`config.mk`:
```
export PLATFORM = asap7
export DESIGN_NAME = rs232_cmd_bridge_flat
export DESIGN_NICKNAME = d
export VERILOG_FILES = /design/src/rtl/rs232_cmd_bridge_if.sv /design/src/rtl/rs232_cmd_bridge.sv /design/src/flat_wrapper.sv
export SDC_FILE = /design/constraint.sdc
export NUM_CORES = 1
export LEC_CHECK = 0
export BUFFER_PORTS_ARGS = -buffer_cell BUFx2_ASAP7_75t_R
export CORE_ASPECT_RATIO = 0.6
export CORE_UTILIZATION = 53
export CORNER = WC
export DETAILED_ROUTE_END_ITERATION = 8
export PLACE_DENSITY = 0.88
export SLEW_MARGIN = 0
export SYNTH_ARGS = -nofsm -noshare
export SYNTH_HDL_FRONTEND = slang
export SYNTH_SLANG_ARGS = --single-unit
```
`constraint.sdc`:
```
# times in ps, capacitances in fF
create_clock -name clock -period 870 [get_ports clock]
set_input_delay 174 -clock clock [delete_from_list [all_inputs] [get_ports clock]]
set_output_delay 174 -clock clock [all_outputs]
set_load 2 [all_outputs]
```
`src/rtl/rs232_cmd_bridge_if.sv`:
```
// Byte-stream and register-bus signals shared by the command bridge and its neighbours.
// master = the bridge itself; slave = receiver/transmitter/register-bus side.
interface rs232_cmd_bridge_if;
  logic [7:0] rx_data;
  logic       rx_push;
  logic       rx_full;
  logic [7:0] tx_data;
  logic       tx_push;
  logic       tx_full;
  logic [7:0] reg_addr;
  logic [7:0] reg_wdata;
  logic       reg_write;
  logic       reg_read;
  logic [7:0] reg_rdata;
  logic       reg_ack;

  modport master (
    input  rx_data, rx_push, tx_full, reg_rdata, reg_ack,
    output rx_full, tx_data, tx_push, reg_addr, reg_wdata, reg_write, reg_read
  );

  modport slave (
    output rx_data, rx_push, tx_full, reg_rdata, reg_ack,
    input  rx_full, tx_data, tx_push, reg_addr, reg_wdata, reg_write, reg_read
  );
endinterface

```
`src/rtl/rs232_cmd_bridge.sv`:
```
// ASCII hex peek/poke interpreter: parses W/R lines from the UART receiver, runs one
// register-bus beat, and streams the reply to the UART transmitter.
//   IDLE    | waiting for W/R     ADDR_HI/LO | address nibbles   DATA_HI/LO | write data nibbles
//   EOL     | expecting LF        BUS        | request held       RESP       | draining reply bytes
//   SKIP    | discarding a malformed line until LF
module rs232_cmd_bridge #(
  parameter int BUS_TIMEOUT = 255
) (
  input  logic              clock,
  input  logic              reset,
  rs232_cmd_bridge_if.master bus
);

  localparam logic [3:0] ST_IDLE    = 4'd0;
  localparam logic [3:0] ST_ADDR_HI = 4'd1;
  localparam logic [3:0] ST_ADDR_LO = 4'd2;
  localparam logic [3:0] ST_DATA_HI = 4'd3;
  localparam logic [3:0] ST_DATA_LO = 4'd4;
  localparam logic [3:0] ST_EOL     = 4'd5;
  localparam logic [3:0] ST_BUS     = 4'd6;
  localparam logic [3:0] ST_RESP    = 4'd7;
  localparam logic [3:0] ST_SKIP    = 4'd8;

  localparam logic [15:0] TIMEOUT_LAST = 16'(BUS_TIMEOUT - 1);
  localparam logic [7:0]  CH_LF = 8'h0A;
  localparam logic [7:0]  CH_CR = 8'h0D;
  localparam logic [7:0]  CH_QM = 8'h3F;
  localparam logic [7:0]  CH_EX = 8'h21;
  localparam logic [7:0]  CH_K  = 8'h4B;

  logic [3:0]  state;
  logic        is_write;
  logic [7:0]  addr_q;
  logic [7:0]  wdata_q;
  logic        write_q;
  logic        read_q;
  logic [15:0] bus_cnt;
  logic [23:0] resp_buf;
  logic [1:0]  resp_cnt;
  logic [1:0]  push_hist;
  logic        take;
  logic        byte_lf;
  logic        byte_hex;
  logic [3:0]  byte_nib;

  function automatic logic [4:0] hex_decode(input logic [7:0] c);
    hex_decode = 5'd0;
    if (c >= 8'h30 && c <= 8'h39)
      hex_decode = {1'b1, c[3:0]};
    else if ((c >= 8'h41 && c <= 8'h46) || (c >= 8'h61 && c <= 8'h66))
      hex_decode = {1'b1, c[3:0] + 4'd9};
  endfunction

  function automatic logic [7:0] hex_ascii(input logic [3:0] n);
    hex_ascii = (n < 4'd10) ? {4'h3, n} : {4'h4, n - 4'd9};
  endfunction

  assign {byte_hex, byte_nib} = hex_decode(bus.rx_data);
  assign byte_lf = (bus.rx_data == CH_LF);

  assign bus.rx_full = reset | (state == ST_BUS) | (state == ST_RESP);
  // CR never reaches the parser, so it is transparent in every parsing state
  assign take = bus.rx_push & ~bus.rx_full & (bus.rx_data != CH_CR);

  // Two quiet cycles after each push tolerate a transmitter with a registered full flag
  assign bus.tx_push   = (state == ST_RESP) & ~bus.tx_full & (push_hist == 2'b00);
  assign bus.tx_data   = bus.tx_push ? resp_buf[23:16] : 8'hFF;
  assign bus.reg_addr  = addr_q;
  assign bus.reg_wdata = wdata_q;
  assign bus.reg_write = write_q;
  assign bus.reg_read  = read_q;

  always_ff @(posedge clock or posedge reset) begin
    if (reset) begin
      state     <= ST_IDLE;
      is_write  <= 1'b0;
      addr_q    <= 8'h00;
      wdata_q   <= 8'h00;
      write_q   <= 1'b0;
      read_q    <= 1'b0;
      bus_cnt   <= 16'd0;
      resp_buf  <= 24'd0;
      resp_cnt  <= 2'd0;
      push_hist <= 2'b00;
    end else begin
      push_hist <= {push_hist[0], bus.tx_push};
      case (state)
        ST_IDLE: if (take) begin
          if (bus.rx_data == 8'h57 || bus.rx_data == 8'h77) begin
            is_write <= 1'b1;
            state    <= ST_ADDR_HI;
          end else if (bus.rx_data == 8'h52 || bus.rx_data == 8'h72) begin
            is_write <= 1'b0;
            state    <= ST_ADDR_HI;
          end else if (!byte_lf) begin
            state <= ST_SKIP;
          end
        end
        ST_ADDR_HI, ST_ADDR_LO, ST_DATA_HI, ST_DATA_LO: if (take) begin
          if (byte_hex) begin
            if (state == ST_ADDR_HI || state == ST_ADDR_LO)
              addr_q <= {addr_q[3:0], byte_nib};
            else
              wdata_q <= {wdata_q[3:0], byte_nib};
            if (state == ST_ADDR_HI)      state <= ST_ADDR_LO;
            else if (state == ST_ADDR_LO) state <= is_write ? ST_DATA_HI : ST_EOL;
            else if (state == ST_DATA_HI) state <= ST_DATA_LO;
            else                          state <= ST_EOL;
          end else if (byte_lf) begin
            resp_buf <= {CH_QM, CH_LF, 8'h00};
            resp_cnt <= 2'd2;
            state    <= ST_RESP;
          end else begin
            state <= ST_SKIP;
          end
        end
        ST_EOL: if (take) begin
          if (byte_lf) begin
            bus_cnt <= 16'd0;
            write_q <= is_write;
            read_q  <= ~is_write;
            state   <= ST_BUS;
          end else begin
            state <= ST_SKIP;
          end
        end
        ST_BUS: begin
          // ack is checked first so it beats a timeout landing in the same cycle
          if (bus.reg_ack) begin
            write_q <= 1'b0;
            read_q  <= 1'b0;
            state   <= ST_RESP;
            if (is_write) begin
              resp_buf <= {CH_K, CH_LF, 8'h00};
              resp_cnt <= 2'd2;
            end else begin
              resp_buf <= {hex_ascii(bus.reg_rdata[7:4]), hex_ascii(bus.reg_rdata[3:0]), CH_LF};
              resp_cnt <= 2'd3;
            end
          end else if (bus_cnt == TIMEOUT_LAST) begin
            write_q  <= 1'b0;
            read_q   <= 1'b0;
            resp_buf <= {CH_EX, CH_LF, 8'h00};
            resp_cnt <= 2'd2;
            state    <= ST_RESP;
          end else begin
            bus_cnt <= bus_cnt + 16'd1;
          end
        end
        ST_RESP: if (bus.tx_push) begin
          resp_buf <= {resp_buf[15:0], 8'h00};
          resp_cnt <= resp_cnt - 2'd1;
          if (resp_cnt == 2'd1) state <= ST_IDLE;
        end
        ST_SKIP: if (take && byte_lf) begin
          resp_buf <= {CH_QM, CH_LF, 8'h00};
          resp_cnt <= 2'd2;
          state    <= ST_RESP;
        end
        default: state <= ST_IDLE;
      endcase
    end
  end

endmodule

```
`src/flat_wrapper.sv`:
```
// flat-port wrapper written by rule: the top's interface ports become plain ports
module rs232_cmd_bridge_flat 
#(
  parameter int BUS_TIMEOUT = 255
)
  (clock, reset, bus_rx_data, bus_rx_push, bus_tx_full, bus_reg_rdata, bus_reg_ack, bus_rx_full, bus_tx_data, bus_tx_push, bus_reg_addr, bus_reg_wdata, bus_reg_write, bus_reg_read);
  rs232_cmd_bridge_if bus_i ();
  input  logic clock;
  input  logic reset;
  input wire logic [$bits(bus_i.rx_data)-1:0] bus_rx_data;
  input wire logic [$bits(bus_i.rx_push)-1:0] bus_rx_push;
  input wire logic [$bits(bus_i.tx_full)-1:0] bus_tx_full;
  input wire logic [$bits(bus_i.reg_rdata)-1:0] bus_reg_rdata;
  input wire logic [$bits(bus_i.reg_ack)-1:0] bus_reg_ack;
  output wire logic [$bits(bus_i.rx_full)-1:0] bus_rx_full;
  output wire logic [$bits(bus_i.tx_data)-1:0] bus_tx_data;
  output wire logic [$bits(bus_i.tx_push)-1:0] bus_tx_push;
  output wire logic [$bits(bus_i.reg_addr)-1:0] bus_reg_addr;
  output wire logic [$bits(bus_i.reg_wdata)-1:0] bus_reg_wdata;
  output wire logic [$bits(bus_i.reg_write)-1:0] bus_reg_write;
  output wire logic [$bits(bus_i.reg_read)-1:0] bus_reg_read;
  assign bus_i.rx_data = bus_rx_data;
  assign bus_i.rx_push = bus_rx_push;
  assign bus_i.tx_full = bus_tx_full;
  assign bus_i.reg_rdata = bus_reg_rdata;
  assign bus_i.reg_ack = bus_reg_ack;
  assign bus_rx_full = bus_i.rx_full;
  assign bus_tx_data = bus_i.tx_data;
  assign bus_tx_push = bus_i.tx_push;
  assign bus_reg_addr = bus_i.reg_addr;
  assign bus_reg_wdata = bus_i.reg_wdata;
  assign bus_reg_write = bus_i.reg_write;
  assign bus_reg_read = bus_i.reg_read;
  rs232_cmd_bridge #(.BUS_TIMEOUT(BUS_TIMEOUT)) u_core (.clock(clock), .reset(reset), .bus(bus_i));
endmodule
```
==> results.md, run 1 <==
* Clk slew on worst S/H paths at 30 ps
* Longest Clk Path Bufs at 2
* Post-route ant nets at 0
* CTS tree: done
* Final Max Tran Viols at 0
* Leak at between 600 and 700 nW
* Peak fanout along the critical path at 16
* Period minus WS final at 719 ps
* CTS buffer count at 9
* CP arrival at 545 ps
* Top cells by area, synth: DFFASRHQNx1 40%, OA21x2 5.7%, NAND2x1 5.5%
* Vias in the first global route at 3668
* DR DRC count at 0
* Outcome: finished, final reports clean
* Synth warn at 1
* Placement Setup Slack at ~210 ps
* Post-DP HPWL at 842 um
* Crit. End Element: output port
* Power, Total at 0.276 mW
* Fraction of registers with async set/reset at 1.00
* Hold Path Class: flop to flop
* Source of the worst hold timing path: u_core.push_hist[0]
* Part of the power in the clock network at 0.169
* Avg WL per Cell at between 1.5 and 2 um
* Final setup TNS at 0 ps
* Worst Setup Slack, final at 151 ps
* Die Wd at 15.0 um
* Post-CTS Setup Bufs at 0
* Worst-Margin Slew at 236 ps
* F_max at between 1000 and 1500 MHz
* Critical setup path kind: flop to output port
* Worst EP required at 696 ps
* I/O pin cnt at between 40 and 50
* PostCTS Resize Cnt at 0
* Sw frac at 0.379
* Maximum vdd drop at roughly 1300 uV
* Startpoint Class: flop
* Most frequent cell after synthesis: DFFASRHQNx1
* Area leader, netlist: DFFASRHQNx1
* Sw Pwr at about 0.10 mW
* Hold Path Sink: u_core.push_hist[1]
* Mapped Avg Cell Area at 0.134 um^2
* Top FF cell, synth: DFFASRHQNx1
* Design Area, Final at 61.4 um^2
* Clk_skew at 6.36 ps
* Share of the synthesized area in the top cell type at 0.400
* Int Pwr at 0.171 mW
* CTS Hold Bufs at 0
* Fraction of layout cells with a size suffix above 1 at 0.275
* CTS Root Cell: BUFx4
* Number of unique standard cell types used by synthesis at 35
* Total GRT Usage at 0.0915
* Die height at 9.82 um
* Post-DP Area at 59.8 um^2
* Post-Syn Instances at 402
* Remaining global-route overflow at 0
* Iteration-0 DRC count of the detailed router at 179
* Comb pwr share at 0.435
* P per Cell Area at 4500 nW/um^2
* Worst-Skew Late Latency at between 80 and 90 ps
* CTS Sinks at 57
* Slew margin rel. at 0.262
* Layout area overhead at 13.8%
* Starting Density at 0.551
* Row count at 28
* H-tree depth at 3
* FF-to-FF path depth at 5
* WL final at 1.09 mm
* Sequential share of power at 0.396
* Flop-to-flop setup slack at 215 ps
* RSZ-0062 raised after global routing: false
* List of most frequent post-synthesis cells: 57 x DFFASRHQNx1, 55 x INVx1, 34 x NAND2x1
* Final Setup Violations at 0
* Final Hold Vio Count at 0
* Die footprint at 148 um^2
* Final antenna diode count at 0
* Port Buffers at 48
* Post-synthesis sequential area ratio at 0.400
* Synthesized area at 54.0 um^2
* Gp weighted congestion at 0.570
* Core Area at approximately 100 um^2
* Worst reg2reg startpoint: u_core.state[0]
* First-pass GRT wire length at roughly 1.8 mm
* Critical R2R Capture: u_core.resp_buf[10]
* Pre-antenna DRT Iters at 4
* Hold path depth at 1
* FF+latch count, synth at 57
* Max Cap Viol at 0
* Vias per Instance at 7.41
* Final nets at 517
* Filler cell count at 508
* Tcrit/Tclk final at 0.827
* Largest net degree at the start of global routing at 32
* Vias at 4111
routing by layer:
layer  global-route usage  up-vias  wire length (um)  part of all wire
M3                  0.156      348               487              0.45
M6                      0        0                 0                 0
M2                  0.238     2201               416              0.38
M4                 0.0303       42               151              0.14
M1                      -     1520                 -                 -
M5                 0.0274        0                35             0.032
M7                      0        -                 0                 0
worst max-delay path by stage:
stage | cells past startpoint | start | slack [ps] | endpoint
final | 5 | u_core.state[0] | 151 | bus_tx_data[1]
after global routing | 5 | u_core.state[0] | 127 | bus_tx_data[6]
after CTS | 5 | u_core.state[0] | 151 | bus_tx_data[7]
after detailed placement | 7 | reset | 215 | u_core.bus.reg_addr[0]
after global placement | 7 | reset | 224 | u_core.bus.reg_addr[4]
after floorplan | 7 | reset | 3 | u_core.bus.reg_addr[0]
cells in the final DEF, fill, tap and decap left out, drive strengths merged, types with 2 or more instances in the layout:
| master | count |
|---|---|
| BUF | 61 |
| DFFASRHQN | 57 |
| TIEHI | 57 |
| INV | 57 |
| NAND2 | 35 |
| OA21 | 30 |
| AO21 | 26 |
| AND3 | 20 |
| OR3 | 18 |
| AOI21 | 16 |
| NOR2 | 15 |
| OAI21 | 14 |
| AND4 | 13 |
| OR4 | 11 |
| OR2 | 11 |
| AND2 | 10 |
| OA211 | 8 |
| AO22 | 5 |
| XNOR2 | 4 |
| AO31 | 4 |
| NOR3 | 3 |
| OR5 | 3 |
| AOI22 | 3 |
| AND5 | 3 |
| AOI211 | 3 |
| NAND3 | 3 |
| AO32 | 3 |
| XOR2 | 2 |
final cells by class:
cell class                      instances  area (um^2)  share of cell area
Multi-Input combinational cell        267         28.1               0.457
Inverter                               55         2.43              0.0396
Timing Repair Buffer                   49         3.57              0.0581
Sequential cell                        57         21.6               0.352
Tap cell                               56         1.63              0.0266
Clock inverter                          2        0.146             0.00237
Clock buffer                           12         1.47              0.0240
Tie cell                               57         2.49              0.0406
power groups by stage:
stage | sequential [mW] | clock [mW] | combinational, mW
4_1_cts | 0.109 | 0.0467 | 0.119
5_1_grt | 0.111 | 0.0488 | 0.125
3_3_place_gp | 0.110 | 0 | 0.117
6_report | 0.110 | 0.0466 | 0.120
3_5_place_dp | 0.111 | 0 | 0.119
2_1_floorplan | 0.102 | 0 | 0.107
through the flow:
step,std cells,util,hold slack [ps]
5_1_grt,555,0.627,73.9
3_5_place_dp,541,0.611,76.7
3_3_place_gp,541,0.611,75.0
2_1_floorplan,458,-,73.0
4_1_cts,555,0.627,71.6
6_report,555,0.627,71.3
cells by family after synthesis:
logic type / share of synthesized area
xor+xnor: 0.0178
other cells: 0.000810
compound gates: 0.248
simple gates: 0.254
buf+inv: 0.0791
flops: 0.400
flip-flops by register name (all words and copies together), names as in the netlist:
name                  flops
u_core.bus.reg_addr       8
u_core.bus.reg_read       1
u_core.bus.reg_wdata      8
u_core.bus.reg_write      1
u_core.bus_cnt           16
u_core.is_write           1
u_core.push_hist          2
u_core.resp_buf          14
u_core.resp_cnt           2
u_core.state              4
worst max-delay path, cell delays in order (launching register included):
cell         delay [ps]
DFFASRHQNx1         166
INVx1                80
AND3x1               81
AND2x2               72
NAND2x1              21
BUFx2                37
Power figures use the tool's default switching activity.
==> inputs of run 2 (changes only) <==
Clock period 870 ps to 620 ps, I/O delays scaled along.
==> results.md, run 2 (same netlist as run 1, synthesis figures left out) <==
* Die height at 9.82 um (unchanged)
* Max Cap Viol at 0 (unchanged)
* Maximum vdd drop at 1830 uV (+42%)
* CTS buffer count at 9 (unchanged)
* Largest net degree at the start of global routing at 46 (+44%)
* P per Cell Area at 6250 nW/um^2 (+39%)
* Buffer and inverter count on the worst path at 2 (unchanged)
* Gp weighted congestion at 0.601 (+5.4%)
* Hold Path Class: input port to async pin
* Most frequent cells in the layout: 57 x DFFASRHQNx1, 57 x TIEHIx1, 56 x BUFx2
* Clk slew on worst S/H paths at 29 ps (about the same)
* Die footprint at 148 um^2 (unchanged)
* Core Area at 98.0 um^2 (unchanged)
* First-pass GRT wire length at 1.76 mm (about the same)
* Area of the multi-input gates at 28.1 um^2 (unchanged)
* Post-DP HPWL at 830 um (-1.4%)
* Longest Clk Path Bufs at 2 (unchanged)
* I/O pin cnt at 49 (unchanged)
* Die Wd at 15.0 um (unchanged)
* Crit path max-delay family: simple AND/OR/NAND/NOR gates
* Pre-antenna DRT Iters at 4 (unchanged)
* CP max stage delay at 127 ps (-39 ps)
* Final nets at 526 (+1.7%)
* Starting Density at 0.551 (unchanged)
* Vias at 4095 (-0.39%)
* Vias per Instance at 7.26 (-2.0%)
* RSZ-0062 raised after global routing: false
* Worst EP required at 496 ps (-200 ps)
* Critical setup path kind: flop to output port
* DR DRC count at 0 (unchanged)
* Worst path cell trace: INVx2 > AND3x1 > AND2x2 > NAND2x1 > BUFx2
* Final Max Tran Viols at 0 (unchanged)
* Largest registers: u_core.bus_cnt (16), u_core.resp_buf (14)
* Port Buffers at 48 (unchanged)
* CTS tree: done
* CP arrival at 470 ps (-75 ps)
* Outcome: finished, final reports clean
* Fin util at 0.634 (+0.00699)
* Layout area overhead at 15.0%
* Row count at 28 (unchanged)
* Startpoint Class: flop
* Period minus WS final at 594 ps
* DRT M2 WL at 405 um (-2.6%)
* F_max at ~1700 MHz
* Biggest register: u_core.bus_cnt
* Tcrit/Tclk final at 0.958
* H-tree depth at 3 (unchanged)
* Final Setup Violations at 0 (unchanged)
* Final antenna diode count at 0 (unchanged)
* DR top layer: M5
* M4 wire length at 162 um (+7.3%)
* M3 WL at 475 um (-2.5%)
* Remaining global-route overflow at 0 (unchanged)
* Peak fanout along the critical path at 10 (-6)
* Power, Total at 0.388 mW (+40%)
* Worst-Skew Late Latency at 89 ps (about the same)
* Fraction of layout cells with a size suffix above 1 at 0.289 (+0.0148)
* Design Area, Final at 62.1 um^2 (+1.1%)
* Final Hold Vio Count at 0 (unchanged)
* Final setup TNS at 0 ps (unchanged)
* Leak at 628 nW (+2.4%)
* Avg WL per Cell at 1.90 um (-3.4%)
* Post-DP Area at 60.4 um^2 (+0.90%)
* Cell at the slowest stage of the critical path: DFFASRHQNx1
* WL final at 1.07 mm (-1.8%)
* Number of flip-flops under the largest register name at 16 (unchanged)
* CTS Sinks at 57 (unchanged)
* Slew margin rel. at 0.358 (+0.0957)
* Storage element area at 21.6 um^2 (unchanged)
* Iteration-0 DRC count of the detailed router at 86 (-52%)
* CTS Root Cell: BUFx4
* Filler cell count at 475 (-6.5%)
* Post-route ant nets at 0 (unchanged)
* Clk_skew at 5.75 ps (-0.603 ps)
* Worst-Margin Slew at 206 ps (-30.6 ps)
* Vias in the first global route at 3693 (+0.68%)
* Crit. End Element: output port
* Total GRT Usage at 0.0917 (+0.000230)
[run 2: cell count changes in the layout (fill, tap and decap cells not counted), sizes merged]
cell  previous run  this run
BUF             61        70
[run 2: layout make-up]
type                            instances  area share
Clock inverter                          2     0.00258
Timing Repair Buffer                   58      0.0697
Sequential cell                        57       0.348
Inverter                               55      0.0394
Multi-Input combinational cell        267       0.452
Tie cell                               57      0.0401
Tap cell                               56      0.0263
Clock buffer                           12      0.0221
[run 2: metal layers]
metal  global-route usage  up-vias
M3                  0.157      322
M5                 0.0217        0
M7                      0        -
M4                 0.0452       36
M1                      -     1538
M2                  0.230     2199
M6                      0        0
[run 2: path summary, 6_finish.rpt]
check	startpoint	slack (ps)	cells after the start	endpoint
setup reg to reg	u_core.bus_cnt[5]	44	7	u_core.resp_buf[10]
max in group asynchronous	reset	417	3	u_core.bus_cnt[13]
setup / recovery	u_core.state[0]	26	5	bus_tx_data[3]
hold / removal	reset	48	2	u_core.bus_cnt[7]
min in group clock	bus_reg_rdata[2]	73	2	u_core.resp_buf[10]
hold reg to reg	u_core.push_hist[0]	75	1	u_core.push_hist[1]
[run 2: what timing repair did]
item                                    in CTS  in global routing
setup buffers                                0                  3
hold endpoints to repair                     0                  0
gates resized for setup                      0                  1
hold buffers                                 0                  0
endpoints found under the setup margin       0                  9
[run 2: report_power, final]
part	switching, mW	internal, mW	leakage [nW]	total (mW)
clock	0.0295	0.0322	25.8	0.0617
sequential	0.0225	0.122	142	0.145
combinational	0.0953	0.0858	460	0.182
total	0.147	0.240	628	0.388
[run 2: metrics by stage]
| stage | setup WS (ps) | cells | hold WS [ps] |
|---|---|---|---|
| 6_report | 26.0 | 564 | 47.9 |
| 5_1_grt | 4.42 | 564 | 41.8 |
| 4_1_cts | 10.4 | 561 | 46.2 |
| 3_5_place_dp | 51.4 | 547 | 76.3 |
| 3_3_place_gp | 62.8 | 547 | 75.0 |
| 2_1_floorplan | 27.6 | 458 | 73.0 |
[run 2: worst register-to-register path, stage by stage, from the launching register on]
cell and delay [ps]:
DFFASRHQNx1 119, OR4x1 89, OR5x1 79, OA211x2 72, AOI21x1 26, BUFx3 59, NAND2x2 59, AO32x1 65
==> inputs of run 3 (changes only) <==
Settings changed: BUFFER_PORTS_ARGS -buffer_cell BUFx2_ASAP7_75t_R to -buffer_cell BUFx4_ASAP7_75t_R, PLACE_DENSITY 0.88 to 0.78.
==> results.md, run 3 (same netlist as run 1, synthesis figures left out) <==
* Avg WL per Cell at 1.90 um (-0.14%)
* Post-route ant nets at 0 (unchanged)
* F_max at 1680 MHz (-0.32%)
* Max Cap Viol at 0 (unchanged)
* Sequential share of power at 0.358 (-0.015)
* CP arrival at 472 ps (+2 ps)
* Worst-Skew Late Latency at 91 ps (+2 ps)
* Largest registers: u_core.bus_cnt (16), u_core.resp_buf (14)
* Port Buffers at 48 (unchanged)
* Final setup TNS at 0 ps (unchanged)
* Sw frac at 0.372 (-0.00781)
* Worst EP required at 496 ps (about the same)
* WL final at 1.08 mm (+0.75%)
* Die height at 9.82 um (unchanged)
* Row count at 28 (unchanged)
* Most frequent cells in the layout: 57 x BUFx4, 57 x DFFASRHQNx1, 57 x TIEHIx1
* Final cell count without fillers at 569 (+0.89%)
* CTS buffer count at 9 (unchanged)
* Outcome: finished, final reports clean
* FF-to-FF path depth at 7 (unchanged)
* Cell at the slowest stage of the critical path: DFFASRHQNx1
* Clk slew on worst S/H paths at 31 ps (+2 ps)
* Longest Clk Path Bufs at 2 (unchanged)
* Starting Density at 0.551 (unchanged)
* First-pass GRT wire length at 1.75 mm (-0.79%)
* Hold Path Class: flop to flop
* Die footprint at 148 um^2 (unchanged)
* Final antenna diode count at 0 (unchanged)
* Slew margin rel. at 0.404 (+0.0466)
* Filler cell count at 510 (+7.4%)
* Flop-to-flop setup slack at 36 ps (-8 ps)
* CTS tree: done
* Part of the power in the clock network at 0.178 (+0.019)
* Number of flip-flops under the largest register name at 16 (unchanged)
* Leak at 682 nW (+8.7%)
* Int Pwr at 0.256 mW (+6.8%)
* Gp weighted congestion at 0.577 (-4.0%)
* Post-DP Area at 61.9 um^2 (+2.6%)
* Placed cells at 550 (+0.55%)
* Pre-antenna DRT Iters at 4 (unchanged)
* Total GRT Usage at 0.0919 (+0.000242)
* Iteration-0 DRC count of the detailed router at 156 (+81%)
* Critical setup path kind: flop to output port
* Comb pwr share at 0.464 (-0.004)
* Final Max Tran Viols at 0 (unchanged)
* Period minus WS final at 596 ps (+1.91 ps)
* Startpoint Class: flop
* P per Cell Area at 6390 nW/um^2 (+2.3%)
* DR DRC count at 0 (unchanged)
* CP max stage delay at 132 ps (+5 ps)
* Post-DP HPWL at 833 um (+0.37%)
* H-tree depth at 3 (unchanged)
* Tcrit/Tclk final at 0.961 (+0.00309)
* Biggest register: u_core.bus_cnt
* Vias at 4102 (+0.17%)
* Final Setup Violations at 0 (unchanged)
* CTS Root Cell: BUFx4
* Remaining global-route overflow at 0 (unchanged)
* RSZ-0062 raised after global routing: false
* Worst path cell trace: NOR2x1 > AND3x1 > AND2x2 > NAND2x1 > BUFx4
* CTS Sinks at 57 (unchanged)
* Worst-Margin Slew at 191 ps (-14.9 ps)
* Vias in the first global route at 3604 (-2.4%)
* Crit. End Element: output port
* Sw Pwr at 0.152 mW (+3.3%)
* Core Area at 98.0 um^2 (unchanged)
* Maximum vdd drop at 2030 uV (+11%)
* Hold path depth at 1
* I/O pin cnt at 49 (unchanged)
* Largest net degree at the start of global routing at 58 (+26%)
* Clk_skew at 6.93 ps (+1.18 ps)
* Design Area, Final at 64.0 um^2 (+3.1%)
* Layout area overhead at 18.6%
* Final nets at 529 (+0.57%)
* Die Wd at 15.0 um (unchanged)
* Fraction of layout cells with a size suffix above 1 at 0.296 (+0.00693)
* Peak fanout along the critical path at 10 (unchanged)
* Final Hold Vio Count at 0 (unchanged)
* Vias per Instance at 7.21 (-0.71%)
run 3: cell count changes in the layout (fill, tap and decap cells not counted), sizes merged:
cell | previous run | this run
BUF | 70 | 73
INV | 57 | 59
run 3: worst max-delay path: cells and delay by family, from the launching register on:
| family | cells | cell delay [ps] |
|---|---|---|
| and+or+nand+nor | 4 | 201 |
| DFF | 1 | 132 |
| buffers and inverters | 1 | 45 |
run 3: repair_timing:
item,in CTS,in global routing
setup endpoints to repair,0,9
setup buffers,0,3
gates resized for setup,0,1
hold buffers,0,0
run 3: path summary, 6_finish.rpt:
path,from,to
setup / recovery,u_core.state[2],bus_tx_data[2]
hold / removal,u_core.push_hist[0],u_core.push_hist[1]
setup reg to reg,u_core.bus_cnt[5],u_core.bus_cnt[8]
hold reg to reg,u_core.push_hist[0],u_core.push_hist[1]
max in group asynchronous,reset,u_core.bus.reg_wdata[7]
min in group asynchronous,reset,u_core.state[3]
run 3: area by class of cell:
| type | count | area, um^2 | area share |
|---|---|---|---|
| Multi-Input combinational cell | 267 | 28.1 | 0.438 |
| Clock inverter | 4 | 0.394 | 0.00615 |
| Sequential cell | 57 | 21.6 | 0.337 |
| Clock buffer | 12 | 1.50 | 0.0234 |
| Timing Repair Buffer | 61 | 5.89 | 0.0920 |
| Tie cell | 57 | 2.49 | 0.0389 |
| Tap cell | 56 | 1.63 | 0.0255 |
| Inverter | 55 | 2.45 | 0.0382 |
run 3: power groups by stage:
stage	combinational, mW	clock, mW	sequential (mW)
3_3_place_gp	0.182	0	0.149
2_1_floorplan	0.150	0	0.142
4_1_cts	0.186	0.0732	0.148
3_5_place_dp	0.185	0	0.150
6_report	0.190	0.0728	0.147
5_1_grt	0.199	0.0760	0.148
run 3: stage by stage:
step	hold slack (ps)	utilization	power (mW)	setup WS, ps
after detailed placement	76.1	0.632	0.335	41.3
final	75.3	0.654	0.409	24.1
after global placement	74.7	0.632	0.331	46.5
after floorplan	73.0	-	0.292	27.6
after CTS	76.0	0.651	0.407	7.62
after global routing	76.5	0.654	0.423	4.54
run 3: per-layer routing:
layer	wire length [um]	track usage	vias up
M3	469	0.152	302
M2	436	0.242	2214
M5	40	0.0282	0
M4	133	0.0337	40
M1	-	-	1546
M7	0	0	-
M6	0	0	0
